File: src/rtl/phy_rx_pkg.sv
// rtl/phy_rx_pkg.sv - shared constants and state encoding for the PHY RX lane deserializer
package phy_rx_pkg;

  localparam int          BYTE_W        = 8;
  localparam logic [7:0]  COMMA_DEFAULT = 8'hBC;

  typedef enum logic [1:0] {
    SEARCH = 2'b00,
    ALIGN  = 2'b01,
    LOCKED = 2'b10
  } rx_state_e;

endpackage

File: src/rtl/phy_rx_serial_to_parallel.sv
// rtl/phy_rx_serial_to_parallel.sv - per-lane serial-to-byte deserializer with comma alignment and lock
module phy_rx_serial_to_parallel
  import phy_rx_pkg::*;
#(
  parameter logic [BYTE_W-1:0] COMMA      = COMMA_DEFAULT,
  parameter int                LOCK_COUNT = 4
) (
  input  logic              clk_16f,
  input  logic              reset_L,
  input  logic              data_in,
  output logic [BYTE_W-1:0] data_out,
  output logic              valid_out,
  output logic              active,
  output logic              byte_stb
);

  localparam logic [3:0] LOCK_CNT = 4'(LOCK_COUNT);

  rx_state_e         r_state;
  rx_state_e         w_state_nxt;
  logic [BYTE_W-1:0] r_sr;
  logic [2:0]        r_bit_cnt;
  logic [3:0]        r_bc_cnt;
  logic [BYTE_W-1:0] r_data_out;
  logic              r_valid_out;
  logic              r_active;
  logic              r_byte_stb;

  logic [BYTE_W-1:0] w_nxt;
  logic              w_is_comma;
  logic              w_boundary;
  logic [3:0]        w_bc_inc;
  logic              w_lock_hit;

  // w_nxt is the byte completed by the bit sampled at this edge
  assign w_nxt      = {r_sr[BYTE_W-2:0], data_in};
  assign w_is_comma = (w_nxt == COMMA);
  assign w_boundary = (r_bit_cnt == 3'd7);
  assign w_bc_inc   = r_bc_cnt + 4'd1;
  assign w_lock_hit = (w_bc_inc == LOCK_CNT);

  always_ff @(posedge clk_16f or negedge reset_L) begin
    if (!reset_L) begin
      r_state <= SEARCH;
    end else begin
      r_state <= w_state_nxt;
    end
  end

  always_comb begin
    w_state_nxt = r_state;
    case (r_state)
      SEARCH: if (w_is_comma) w_state_nxt = ALIGN;
      ALIGN: begin
        if (w_boundary) begin
          if (!w_is_comma)     w_state_nxt = SEARCH;
          else if (w_lock_hit) w_state_nxt = LOCKED;
        end
      end
      LOCKED:  w_state_nxt = LOCKED;
      default: w_state_nxt = SEARCH;
    endcase
  end

  always_ff @(posedge clk_16f or negedge reset_L) begin
    if (!reset_L) begin
      r_sr        <= '0;
      r_bit_cnt   <= '0;
      r_bc_cnt    <= '0;
      r_data_out  <= '0;
      r_valid_out <= 1'b0;
      r_active    <= 1'b0;
      r_byte_stb  <= 1'b0;
    end else begin
      r_sr       <= w_nxt;
      r_active   <= (w_state_nxt == LOCKED);
      // the locking boundary itself is seen in ALIGN, so it never strobes
      r_byte_stb <= (r_state == LOCKED) && w_boundary;

      case (r_state)
        SEARCH: begin
          if (w_is_comma) begin
            r_bit_cnt <= '0;
            r_bc_cnt  <= 4'd1;
          end
        end
        ALIGN: begin
          r_bit_cnt <= r_bit_cnt + 3'd1;
          if (w_boundary) r_bc_cnt <= w_is_comma ? w_bc_inc : 4'd0;
        end
        LOCKED: begin
          r_bit_cnt <= r_bit_cnt + 3'd1;
          if (w_boundary) begin
            if (w_is_comma) begin
              r_valid_out <= 1'b0;
            end else begin
              r_data_out  <= w_nxt;
              r_valid_out <= 1'b1;
            end
          end
        end
        default: r_bit_cnt <= '0;
      endcase
    end
  end

  assign data_out  = r_data_out;
  assign valid_out = r_valid_out;
  assign active    = r_active;
  assign byte_stb  = r_byte_stb;

endmodule

File: config.mk
export PLATFORM = ihp-sg13g2
export DESIGN_NAME = phy_rx_serial_to_parallel
export DESIGN_NICKNAME = d
export VERILOG_FILES = /design/src/rtl/phy_rx_pkg.sv /design/src/rtl/phy_rx_serial_to_parallel.sv
export SDC_FILE = /design/constraint.sdc
export NUM_CORES = 1
export LEC_CHECK = 0
export ABC_AREA = 1
export ABC_CLOCK_PERIOD_IN_PS = 1800
export BUFFER_PORTS_ARGS = -buffer_cell sg13g2_buf_1
export CORE_AREA = 18 18 81 84
export DETAILED_ROUTE_END_ITERATION = 6
export DIE_AREA = 0 0 99 102
export PLACE_DENSITY_LB_ADDON = 0.08
export SLEW_MARGIN = 25
export SYNTH_ARGS = -nofsm -noshare
export SYNTH_HDL_FRONTEND = slang
export SYNTH_SLANG_ARGS = --single-unit
File: constraint.sdc
create_clock -name clk_16f -period 1.8 [get_ports clk_16f]
set_clock_uncertainty 0.1 [all_clocks]
set_input_delay 0.09 -clock clk_16f [delete_from_list [all_inputs] [get_ports clk_16f]]
set_output_delay 0.09 -clock clk_16f [all_outputs]
set_load 0.1 [all_outputs]
==> out/metrics.cfg, run 1 <==
[place]
detailed_place_hpwl_um=2100
place.gp.congestion=0.457
port-buffer-count=13

[floorplanning]
floorplan.die_area_um2=10100
fp-row-count=17
tap-cell-count=0
die_ht_um=102
core_um2=4010
initial_utilization=0.506
die_width_um=99
floorplan.io_pins=14

[timing]
rsz0062_at_grt=false
max_slew_margin=0.833
timing.fmax_mhz=778
finalHoldViolCount=0
tightest_slew_ns=0.419
period_needed_ns=1.29
post_route_setup_tns_ns=0
drv_fanout=0
timing.final.setup_violations=0
total_count_of_max_transition_violations_in_the_final_report=0
holdWs_ns=0.0504
min_period_over_period=0.714

[worst_setup_path]
r2r.worst_path.cells=7
worst-r2r-setup-slack_ns=0.62
setup.worst_path.class=in2reg
cp-start-kind=input pin
timing.critical_path.from=data_in
worst-path-max-fanout=8
timing.critical_path.arrival_ns=1.26
cp.required_ns=1.77
regToRegStartpoint=r_bit_cnt[0]$_DFFE_PN0P_
worst_setup_path_end_kind=register
r2r-end=data_out[6]$_DFFE_PN0P_

[clock_network]
worst_setup_hold_path_clk_slew_ns=0.07
worstSkewPairLatency_ns=0.20
clock_sinks=26
root_buffer=sg13g2_buf_2
hold_buffer_count_at_cts=1
cts_made_buffers=5
cts_max_path_buffers=2
htree_levels=2
post_cts_resized=0
tritoncts=built
postCtsSetupRepairBufs=0

[synth]
mappedNetlistArea_um2=2030
syn_area_per_cell_um2=17.5
synth_top_cells_by_area=sg13g2_dfrbpq_1, sg13g2_nand2_1, sg13g2_o21ai_1
post_syn_nets=119
synth-seq-area-share=0.627
post_synth_inst_count=116
most_area_hungry_cell_type_in_the_yosys_netlist=sg13g2_dfrbpq_1
yosysUniqueCellTypes=15
ys_seq_elements=26
ys_warn_count=1
synth_top_area_frac=0.627

[finish]
top_library_cells_by_usage_in_the_layout_fill_and_taps_aside=sg13g2_nand2_1, sg13g2_dfrbpq_1, sg13g2_buf_1
post_route_cells_drive_above_1_share=0.0993
final_core_utilization=0.551
nets=144
synthesis_to_finish_area_growth_pct=8.85
antenna_cells=0

[global_route]
grt_first_pass_wirelength_um=4650
first_global_vias=814
globalRouteTotalUtil=0.0432
pin_count_of_the_biggest_net_entering_global_routing=9
grt_antenna_before_repair=0
globalRouteOverflowTotal=0

[route]
num_vias=788
metal3WireLength_um=1310
vias_per_cell=5.59
detail_route.wirelength.metal2_um=1450
antenna_viol_nets_final=0
routed_wire_length_per_instance_um=20.0
detailed_routing_iterations_pass_1=4
metal4_wirelength_um=49
totalWireLength_um=2810
drt_first_iter_violations=23
drc=0

[power_and_ir_drop]
power_switching_w=0.000170
p_sw_frac=0.169
p_seq_frac=0.768
ir_worst_vdd_mv=2.62
clockPowerShare=0.174
comb_power_share=0.058
power_density_nw_per_um2=455
leakagePower_nw=120
power_report.internal_total_w=0.000836

[flow_run]
drv_cap=0

[status]
status=complete, no violations

[min_path]
tightest_hold_check_type=in2async

## cells by family (layout without fill, tap and decap cells)
kind of cell	count (synthesis)	in the layout	share of synthesized area
simple gates	55	55	0.224
xor+xnor	4	4	0.0286
buf+inv	16	41	0.0527
flops	26	26	0.627
compound gates	15	15	0.0670
## per-layer routing
layer / up-vias / global-route usage / share of wire
Metal2: 346 / 0.102 / 0.52
Metal3: 7 / 0.0732 / 0.47
Metal4: 0 / 0 / 0.017
Metal1: 435 / - / -
Metal5: - / 0 / 0
## per-stage QoR
step	total power, W	worst slack [ns]	cells	cell area (um2)
floorplan	0.000827	0.535	116	2030
global placement	0.000844	0.656	133	2140
detailed placement	0.000845	0.648	133	2140
CTS	0.00101	0.512	141	2210
global route	0.00104	0.407	141	2210
finish	0.00101	0.514	141	2210
## state kept, by name, summed over array words and instances (netlist names)
| register | flops |
|---|---|
| data_out | 8 |
| r_sr | 7 |
| r_bc_cnt | 4 |
| r_bit_cnt | 3 |
| active | 1 |
| byte_stb | 1 |
| r_state | 1 |
| valid_out | 1 |
## critical path, cell delays in order
cell                  delay (ns)
sg13g2_dlygate4sd3_1        0.36
sg13g2_buf_1                0.07
sg13g2_inv_1                0.05
sg13g2_nand2_1              0.08
sg13g2_nor2_2               0.11
sg13g2_nand2_2              0.10
sg13g2_nand2_2              0.09
sg13g2_buf_1                0.18
sg13g2_nand2_1              0.08
sg13g2_o21ai_1              0.06
## area by class of cell
type	count	area, um2
sequential	26	1270
clock buffer	5	45.4
timing repair buffer	19	147
clock inverter	2	10.9
multi-input combinational	74	650
fill	234	1800
inverter	15	83.5
## synth_stat cells
| cell | n |
|---|---|
| sg13g2_o21ai_1 | 13 |
| sg13g2_nand2_1 | 26 |
| sg13g2_inv_2 | 1 |
| sg13g2_a21oi_1 | 2 |
| sg13g2_buf_8 | 1 |
| sg13g2_xnor2_1 | 4 |
| sg13g2_nor3_1 | 2 |
| sg13g2_nand3_1 | 10 |
| sg13g2_inv_1 | 14 |
| sg13g2_nor2_2 | 4 |
| sg13g2_nand2b_1 | 1 |
| sg13g2_dfrbpq_1 | 26 |
| sg13g2_nor2b_1 | 2 |
| sg13g2_nor2_1 | 6 |
| sg13g2_nand2_2 | 4 |
## worst max path at each step
stage	to	slack, ns	cells past startpoint
floorplan	data_out[1]$_DFFE_PN0P_	0.53	6
global placement	data_out[1]$_DFFE_PN0P_	0.66	7
detailed placement	data_out[0]$_DFFE_PN0P_	0.65	7
CTS	data_out[6]$_DFFE_PN0P_	0.51	10
global route	data_out[6]$_DFFE_PN0P_	0.41	10
finish	data_out[6]$_DFFE_PN0P_	0.51	10
## power by group through the flow
stage | Clock [W] | Combinational [W] | Sequential, W
after floorplan | 0 | 0.00000873 | 0.000819
after global placement | 0 | 0.0000573 | 0.000787
after detailed placement | 0 | 0.0000578 | 0.000787
after CTS | 0.000183 | 0.0000594 | 0.000772
after global routing | 0.000204 | 0.0000628 | 0.000772
final | 0.000175 | 0.0000584 | 0.000773
Note: power is estimated with default switching activity, not from simulation.
==> run 2: changes to the inputs <==
--- a/config.mk
+++ b/config.mk
@@ -6,11 +6,11 @@
 export NUM_CORES = 1
 export LEC_CHECK = 0
 export ABC_AREA = 1
-export ABC_CLOCK_PERIOD_IN_PS = 1800
+export ABC_CLOCK_PERIOD_IN_PS = 1100
 export BUFFER_PORTS_ARGS = -buffer_cell sg13g2_buf_1
-export CORE_AREA = 18 18 81 84
+export CORE_MARGIN = 18
+export CORE_UTILIZATION = 50
 export DETAILED_ROUTE_END_ITERATION = 6
-export DIE_AREA = 0 0 99 102
 export PLACE_DENSITY_LB_ADDON = 0.08
 export SLEW_MARGIN = 25
 export SYNTH_ARGS = -nofsm -noshare
==> constraint.sdc (replaced) <==
create_clock -name clk_16f -period 1.1 [get_ports clk_16f]
set_clock_uncertainty 0.1 [all_clocks]
set_input_delay 0.055 -clock clk_16f [delete_from_list [all_inputs] [get_ports clk_16f]]
set_output_delay 0.055 -clock clk_16f [all_outputs]
set_load 0.1 [all_outputs]
==> run 2 against run 1 <==
  * Critical path depth shrank 2
  * First-iteration DRC count grew 61%
  * Routed wire length grew 14%
  * Non-clock buffer count grew 14
  * Register-to-register slack lost 0.55 ns
==> out/metrics.cfg, run 2 (synthesis results as in run 1) <==
[route]
detail_route.wirelength.metal2_um=1710  ; +18%
totalWireLength_um=3210  ; +14%
drt_first_iter_violations=37  ; +61%
num_vias=874  ; +11%
vias_per_cell=5.60  ; +0.25%
metal3WireLength_um=1320  ; +0.30%
drc=0  ; unchanged
routed_wire_length_per_instance_um=20.6  ; +3.0%
metal4_wirelength_um=174  ; +260%
detailed_routing_iterations_pass_1=4  ; unchanged
antenna_viol_nets_final=0  ; unchanged

[power_and_ir_drop]
power_density_nw_per_um2=698  ; +53%
clockPowerShare=0.182  ; +0.008
p_seq_frac=0.757  ; -0.011
p_sw_frac=0.171  ; +0.00287
ir_worst_vdd_mv=5.36  ; +100%
power_report.internal_total_w=0.00138  ; +66%
comb_power_share=0.061  ; +0.003
power_switching_w=0.000287  ; +69%
leakagePower_nw=100  ; -17%

[worst_setup_path]
cp_cell_sequence=inv_1 > nand2_1 > nor2_2 > nand3_1 > buf_2 > nor2_1 > nand2_1 > nand2_1
critical_path.top_delay_family=simple AND/OR/NAND/NOR gates
worst_setup_path_end_kind=register
cp.required_ns=1.09  ; -0.68 ns
cp-start-kind=register
r2r-end=r_bc_cnt[1]$_DFFE_PN0P_
critPathMaxStageDelay_ns=0.20  ; -0.16 ns
timing.critical_path.arrival_ns=1.02  ; -0.24 ns
setup.worst_path.class=reg2reg
regToRegStartpoint=r_sr[5]$_DFF_PN0_
r2r.worst_path.cells=8  ; +1
worstPathBufferInverterCount=2  ; -2
crit_path_top_delay_cell=sg13g2_dfrbpq_1
timing.critical_path.from=r_sr[5]$_DFF_PN0_
worst_path_most_repeated_cell=sg13g2_nand2_1
worst-path-max-fanout=5  ; -3
worst-r2r-setup-slack_ns=0.07  ; -0.55 ns

[global_route]
grt_first_pass_wirelength_um=4850  ; +4.2%
first_global_vias=837  ; +2.8%
globalRouteOverflowTotal=0  ; unchanged
grt_antenna_before_repair=0  ; unchanged
pin_count_of_the_biggest_net_entering_global_routing=9  ; unchanged
globalRouteTotalUtil=0.0477  ; +0.00453

[finish]
nFillCells=207  ; -12%
area.sequential_um2=1280  ; +0.43%
antenna_cells=0  ; unchanged
layout.cells.most_common=sg13g2_nand2_1
largest_register_ff_count=8  ; unchanged
post_route_cells_drive_above_1_share=0.224  ; +0.125
synthesis_to_finish_area_growth_pct=17.9
multi_input_gate_area_um2=653  ; +0.56%
count_of_placed_standard_cells_in_the_final_layout_fillers_left_out=156  ; +11%
nets=158  ; +9.7%
fin_area_um2=2390  ; +8.3%
top_library_cells_by_usage_in_the_layout_fill_and_taps_aside=sg13g2_nand2_1, sg13g2_dfrbpq_1, sg13g2_buf_2

[clock_network]
worstSkewPairLatency_ns=0.21  ; about the same
worst_setup_hold_path_clk_slew_ns=0.08  ; about the same
htree_levels=2  ; unchanged
root_buffer=sg13g2_buf_2
tritoncts=built
cts_made_buffers=5  ; unchanged
clock_sinks=26  ; unchanged
cts_max_path_buffers=2  ; unchanged

[floorplanning]
tap-cell-count=0  ; unchanged
fp-row-count=16  ; -1
die_width_um=99.7  ; +0.73%
initial_utilization=0.530  ; +0.0235
floorplan.die_area_um2=9950  ; -1.5%
core_um2=3830  ; -4.4%
floorplan.io_pins=14  ; unchanged
die_ht_um=99.7  ; -2.2%

[place]
port-buffer-count=13  ; unchanged
dpl_cell_area_um2=2200  ; +2.7%
place.detailed.instances=136  ; +2.3%
detailed_place_hpwl_um=2250  ; +7.4%
place.gp.congestion=0.462  ; +1.2%

[timing]
tightest_slew_ns=0.418  ; -0.00127 ns
timing.fmax_mhz=971
timing.final.setup_violations=0  ; unchanged
max_slew_margin=0.833  ; about the same
period_needed_ns=1.03
min_period_over_period=0.937
drv_fanout=0  ; unchanged
finalHoldViolCount=0  ; unchanged
total_count_of_max_transition_violations_in_the_final_report=0  ; unchanged

[status]
status=complete, no violations

[flow_run]
drv_cap=0  ; unchanged

[min_path]
tightest_hold_check_type=in2async

==> run 2: power by group through the flow <==
stage / sequential, W / combinational, W / clock (W)
6_report: 0.00127 / 0.000102 / 0.000304
5_1_grt: 0.00126 / 0.000109 / 0.000348
2_1_floorplan: 0.00134 / 0.0000143 / 0
4_1_cts: 0.00126 / 0.000103 / 0.000313
3_3_place_gp: 0.00129 / 0.0000978 / 0
3_5_place_dp: 0.00129 / 0.0000991 / 0
==> run 2: what timing repair did <==
item                                    4_1_cts  5_1_grt
gates resized for setup                       0        6
endpoints found under the hold margin         2        0
endpoints found under the setup margin        7       14
pin swaps                                     1        5
setup buffers                                 2        8
hold buffers                                  2        0
==> run 2: metal layers <==
metal	track usage	share of wire
Metal2	0.126	0.53
Metal5	0	0
Metal3	0.0680	0.41
Metal4	0.00505	0.054
==> run 2: how the worst max path moves through the flow <==
stage / endpoint / cells past startpoint
finish: r_bc_cnt[1]$_DFFE_PN0P_ / 8
CTS: data_out[4]$_DFFE_PN0P_ / 7
floorplan: data_out[1]$_DFFE_PN0P_ / 6
detailed placement: data_out[6]$_DFFE_PN0P_ / 7
global route: r_bc_cnt[1]$_DFFE_PN0P_ / 8
global placement: data_out[7]$_DFFE_PN0P_ / 7
==> run 2: cell type report <==
class	instances	share of cell area
sequential	26	0.534
clock inverter	2	0.00455
multi-input combinational	74	0.273
inverter	15	0.0349
timing repair buffer	33	0.131
clock buffer	6	0.0220
==> run 2: per-stage QoR <==
step,setup TNS [ns],setup slack [ns],utilization,total power (W),hold slack (ns)
floorplan,0,0.0176,-,0.00135,-0.0128
global placement,0,0.0690,0.573,0.00139,0.0519
detailed placement,-0.0197,-0.0197,0.573,0.00139,0.0545
CTS,0,0.0125,0.602,0.00168,0.0268
global route,-0.0660,-0.0205,0.625,0.00172,0.0202
finish,0,0.0698,0.625,0.00167,0.0232
==> run 3: changes to the inputs <==
--- a/config.mk
+++ b/config.mk
@@ -8,10 +8,11 @@
 export ABC_AREA = 1
 export ABC_CLOCK_PERIOD_IN_PS = 1100
 export BUFFER_PORTS_ARGS = -buffer_cell sg13g2_buf_1
+export CAP_MARGIN = 20
 export CORE_MARGIN = 18
 export CORE_UTILIZATION = 50
 export DETAILED_ROUTE_END_ITERATION = 6
-export PLACE_DENSITY_LB_ADDON = 0.08
+export PLACE_DENSITY = 0.78
 export SLEW_MARGIN = 25
 export SYNTH_ARGS = -nofsm -noshare
 export SYNTH_HDL_FRONTEND = slang
==> run 3 against run 2 <==
  * Combinational power about the same
  * Critical path type unchanged
  * Clock-buffer cell count down 1
  * Sequential power about the same
  * Register-to-register slack about the same
==> out/metrics.cfg, run 3 (synthesis results as in run 1) <==
[worst_setup_path]
crit_end=r_bc_cnt[3]$_DFFE_PN0P_
path_depth=7  ; -1
regToRegStartpoint=r_sr[2]$_DFF_PN0_
cp.required_ns=1.10  ; about the same
worst_setup_path_end_kind=register
r2r.worst_path.cells=7  ; -1
critical_path.top_delay_family=simple AND/OR/NAND/NOR gates
cp-start-kind=register
timing.critical_path.arrival_ns=1.04  ; +0.02 ns
worst-r2r-setup-slack_ns=0.06  ; about the same
crit_path_top_delay_cell=sg13g2_dfrbpq_1
r2r-end=r_bc_cnt[3]$_DFFE_PN0P_
critPathMaxStageDelay_ns=0.21  ; about the same
cp_cell_sequence=nand2_1 > nor2_2 > nand3_1 > buf_2 > nand2_2 > nand2_1 > nand2_1
setup.worst_path.class=reg2reg
worst-path-max-fanout=5  ; unchanged
worstPathBufferInverterCount=1  ; -1
timing.critical_path.from=r_sr[2]$_DFF_PN0_
worst_path_most_repeated_cell=sg13g2_nand2_1

[global_route]
globalRouteOverflowTotal=0  ; unchanged
grt_antenna_before_repair=0  ; unchanged
grt_first_pass_wirelength_um=4720  ; -2.7%
first_global_vias=791  ; -5.5%
pin_count_of_the_biggest_net_entering_global_routing=9  ; unchanged
globalRouteTotalUtil=0.0466  ; -0.00109

[place]
place.detailed.instances=136  ; unchanged
port-buffer-count=13  ; unchanged
place.gp.congestion=0.451  ; -2.4%
detailed_place_hpwl_um=2240  ; -0.46%
place_worst_setup_slack_ns=0.000940  ; +0.0206 ns

[timing]
max_slew_margin=0.833  ; about the same
finalHoldViolCount=0  ; unchanged
holdWs_ns=0.0968  ; +0.0736 ns
drv_fanout=0  ; unchanged
timing.final.setup_violations=0  ; unchanged
total_count_of_max_transition_violations_in_the_final_report=0  ; unchanged
post_route_setup_tns_ns=0  ; unchanged
tightest_slew_ns=0.420  ; +0.00175 ns
min_period_over_period=0.943  ; +0.00658
setup_ws_ns=0.0626  ; -0.00724 ns
timing.fmax_mhz=964  ; -0.70%
period_needed_ns=1.04  ; +0.00724 ns

[power_and_ir_drop]
power.total_w=0.00166  ; -0.77%
leakagePower_nw=104  ; +3.8%
power_density_nw_per_um2=700  ; +0.30%
ir_worst_vdd_mv=5.81  ; +8.3%

[finish]
nets=157  ; -0.63%
synthesis_to_finish_area_growth_pct=16.6
top_library_cells_by_usage_in_the_layout_fill_and_taps_aside=sg13g2_nand2_1, sg13g2_dfrbpq_1, sg13g2_buf_2, sg13g2_buf_1, sg13g2_inv_1
multi_input_gate_area_um2=653  ; unchanged
largest_register_ff_count=8  ; unchanged
count_of_placed_standard_cells_in_the_final_layout_fillers_left_out=154  ; -1.3%
layout.cells.most_common=sg13g2_nand2_1
antenna_cells=0  ; unchanged
post_route_cells_drive_above_1_share=0.208  ; -0.0166
area.sequential_um2=1280  ; unchanged
nFillCells=196  ; -5.3%

[clock_network]
tritoncts=built
worst_setup_hold_path_clk_slew_ns=0.08  ; about the same
cts_made_buffers=5  ; unchanged
clock_sinks=26  ; unchanged
root_buffer=sg13g2_buf_2
cts_max_path_buffers=2  ; unchanged
worstSkewPairLatency_ns=0.21  ; about the same
htree_levels=2  ; unchanged

[route]
metal4_wirelength_um=126  ; -28%
vias_per_cell=5.60  ; about the same
detailed_routing_iterations_pass_1=4  ; unchanged
num_vias=862  ; -1.4%
drc=0  ; unchanged
totalWireLength_um=3120  ; -2.7%
routed_wire_length_per_instance_um=20.3  ; -1.4%
antenna_viol_nets_final=0  ; unchanged
metal3WireLength_um=1240  ; -5.9%
drt_first_iter_violations=98  ; +160%
detail_route.wirelength.metal2_um=1750  ; +2.3%

[flow_run]
drv_cap=0  ; unchanged

[floorplanning]
die_ht_um=99.7  ; unchanged
core_um2=3830  ; unchanged
tap-cell-count=0  ; unchanged
fp-row-count=16  ; unchanged
initial_utilization=0.530  ; unchanged
floorplan.io_pins=14  ; unchanged
floorplan.die_area_um2=9950  ; unchanged
die_width_um=99.7  ; unchanged

[min_path]
tightest_hold_check_type=in2reg

[status]
status=complete, no violations

-- run 3: cell count changes in the layout (fill, tap and decap cells not counted) --
cell                  change
sg13g2_inv_1              -1
sg13g2_buf_1              +1
sg13g2_dlygate4sd3_1      +1
sg13g2_inv_2              +1
sg13g2_buf_8              -1
sg13g2_buf_2              -3
-- run 3: power breakdown --
part           internal, W  switching, W  total [W]
sequential         0.00126    0.00000891    0.00127
combinational    0.0000240     0.0000814   0.000105
clock            0.0000969      0.000190   0.000287
total              0.00138      0.000281    0.00166
-- run 3: routing by layer --
| metal | share of wire | up-vias | global-route usage |
|---|---|---|---|
| Metal5 | 0 | - | 0 |
| Metal4 | 0.040 | 0 | 0 |
| Metal2 | 0.56 | 370 | 0.133 |
| Metal1 | - | 462 | - |
| Metal3 | 0.40 | 30 | 0.0623 |
-- run 3: timing repair --
action,CTS,global route
gates resized for setup,1,5
pin swaps,1,3
setup buffers,2,6
hold buffers,3,0
setup endpoints to repair,4,13
endpoints found under the hold margin,5,0
-- run 3: area by class of cell --
cell class / count / share of cell area
Clock buffer: 5 / 0.0192
Timing Repair Buffer: 32 / 0.124
Inverter: 15 / 0.0360
Multi-Input combinational cell: 74 / 0.276
Clock inverter: 2 / 0.00460
Sequential cell: 26 / 0.540
-- run 3: stage by stage --
stage	instance area [um2]	utilization
floorplan	2030	-
global placement	2180	0.569
detailed placement	2180	0.569
CTS	2300	0.601
global route	2370	0.618
finish	2370	0.618
-- run 3: worst register-to-register path, stage delays in order, from the launching register on --
cell and delay, ns:
sg13g2_dfrbpq_1 0.21, sg13g2_nand2_1 0.08, sg13g2_nor2_2 0.13, sg13g2_nand3_1 0.12, sg13g2_buf_2 0.12, sg13g2_nand2_2 0.06, sg13g2_nand2_1 0.07, sg13g2_nand2_1 0.04
-- run 3: worst min-delay path by stage --
stage	startpoint	endpoint	slack, ns	cells after the start
after detailed placement	data_in	r_sr[0]$_DFF_PN0_	0.06	1
after global routing	r_sr[0]$_DFF_PN0_	r_sr[1]$_DFF_PN0_	0.13	0
final	data_in	r_state[0]$_DFF_PN0_	0.1	6
after floorplan	data_in	r_sr[0]$_DFF_PN0_	-0.01	0
after CTS	data_in	r_state[0]$_DFF_PN0_	0.07	6
after global placement	data_in	r_sr[0]$_DFF_PN0_	0.05	1
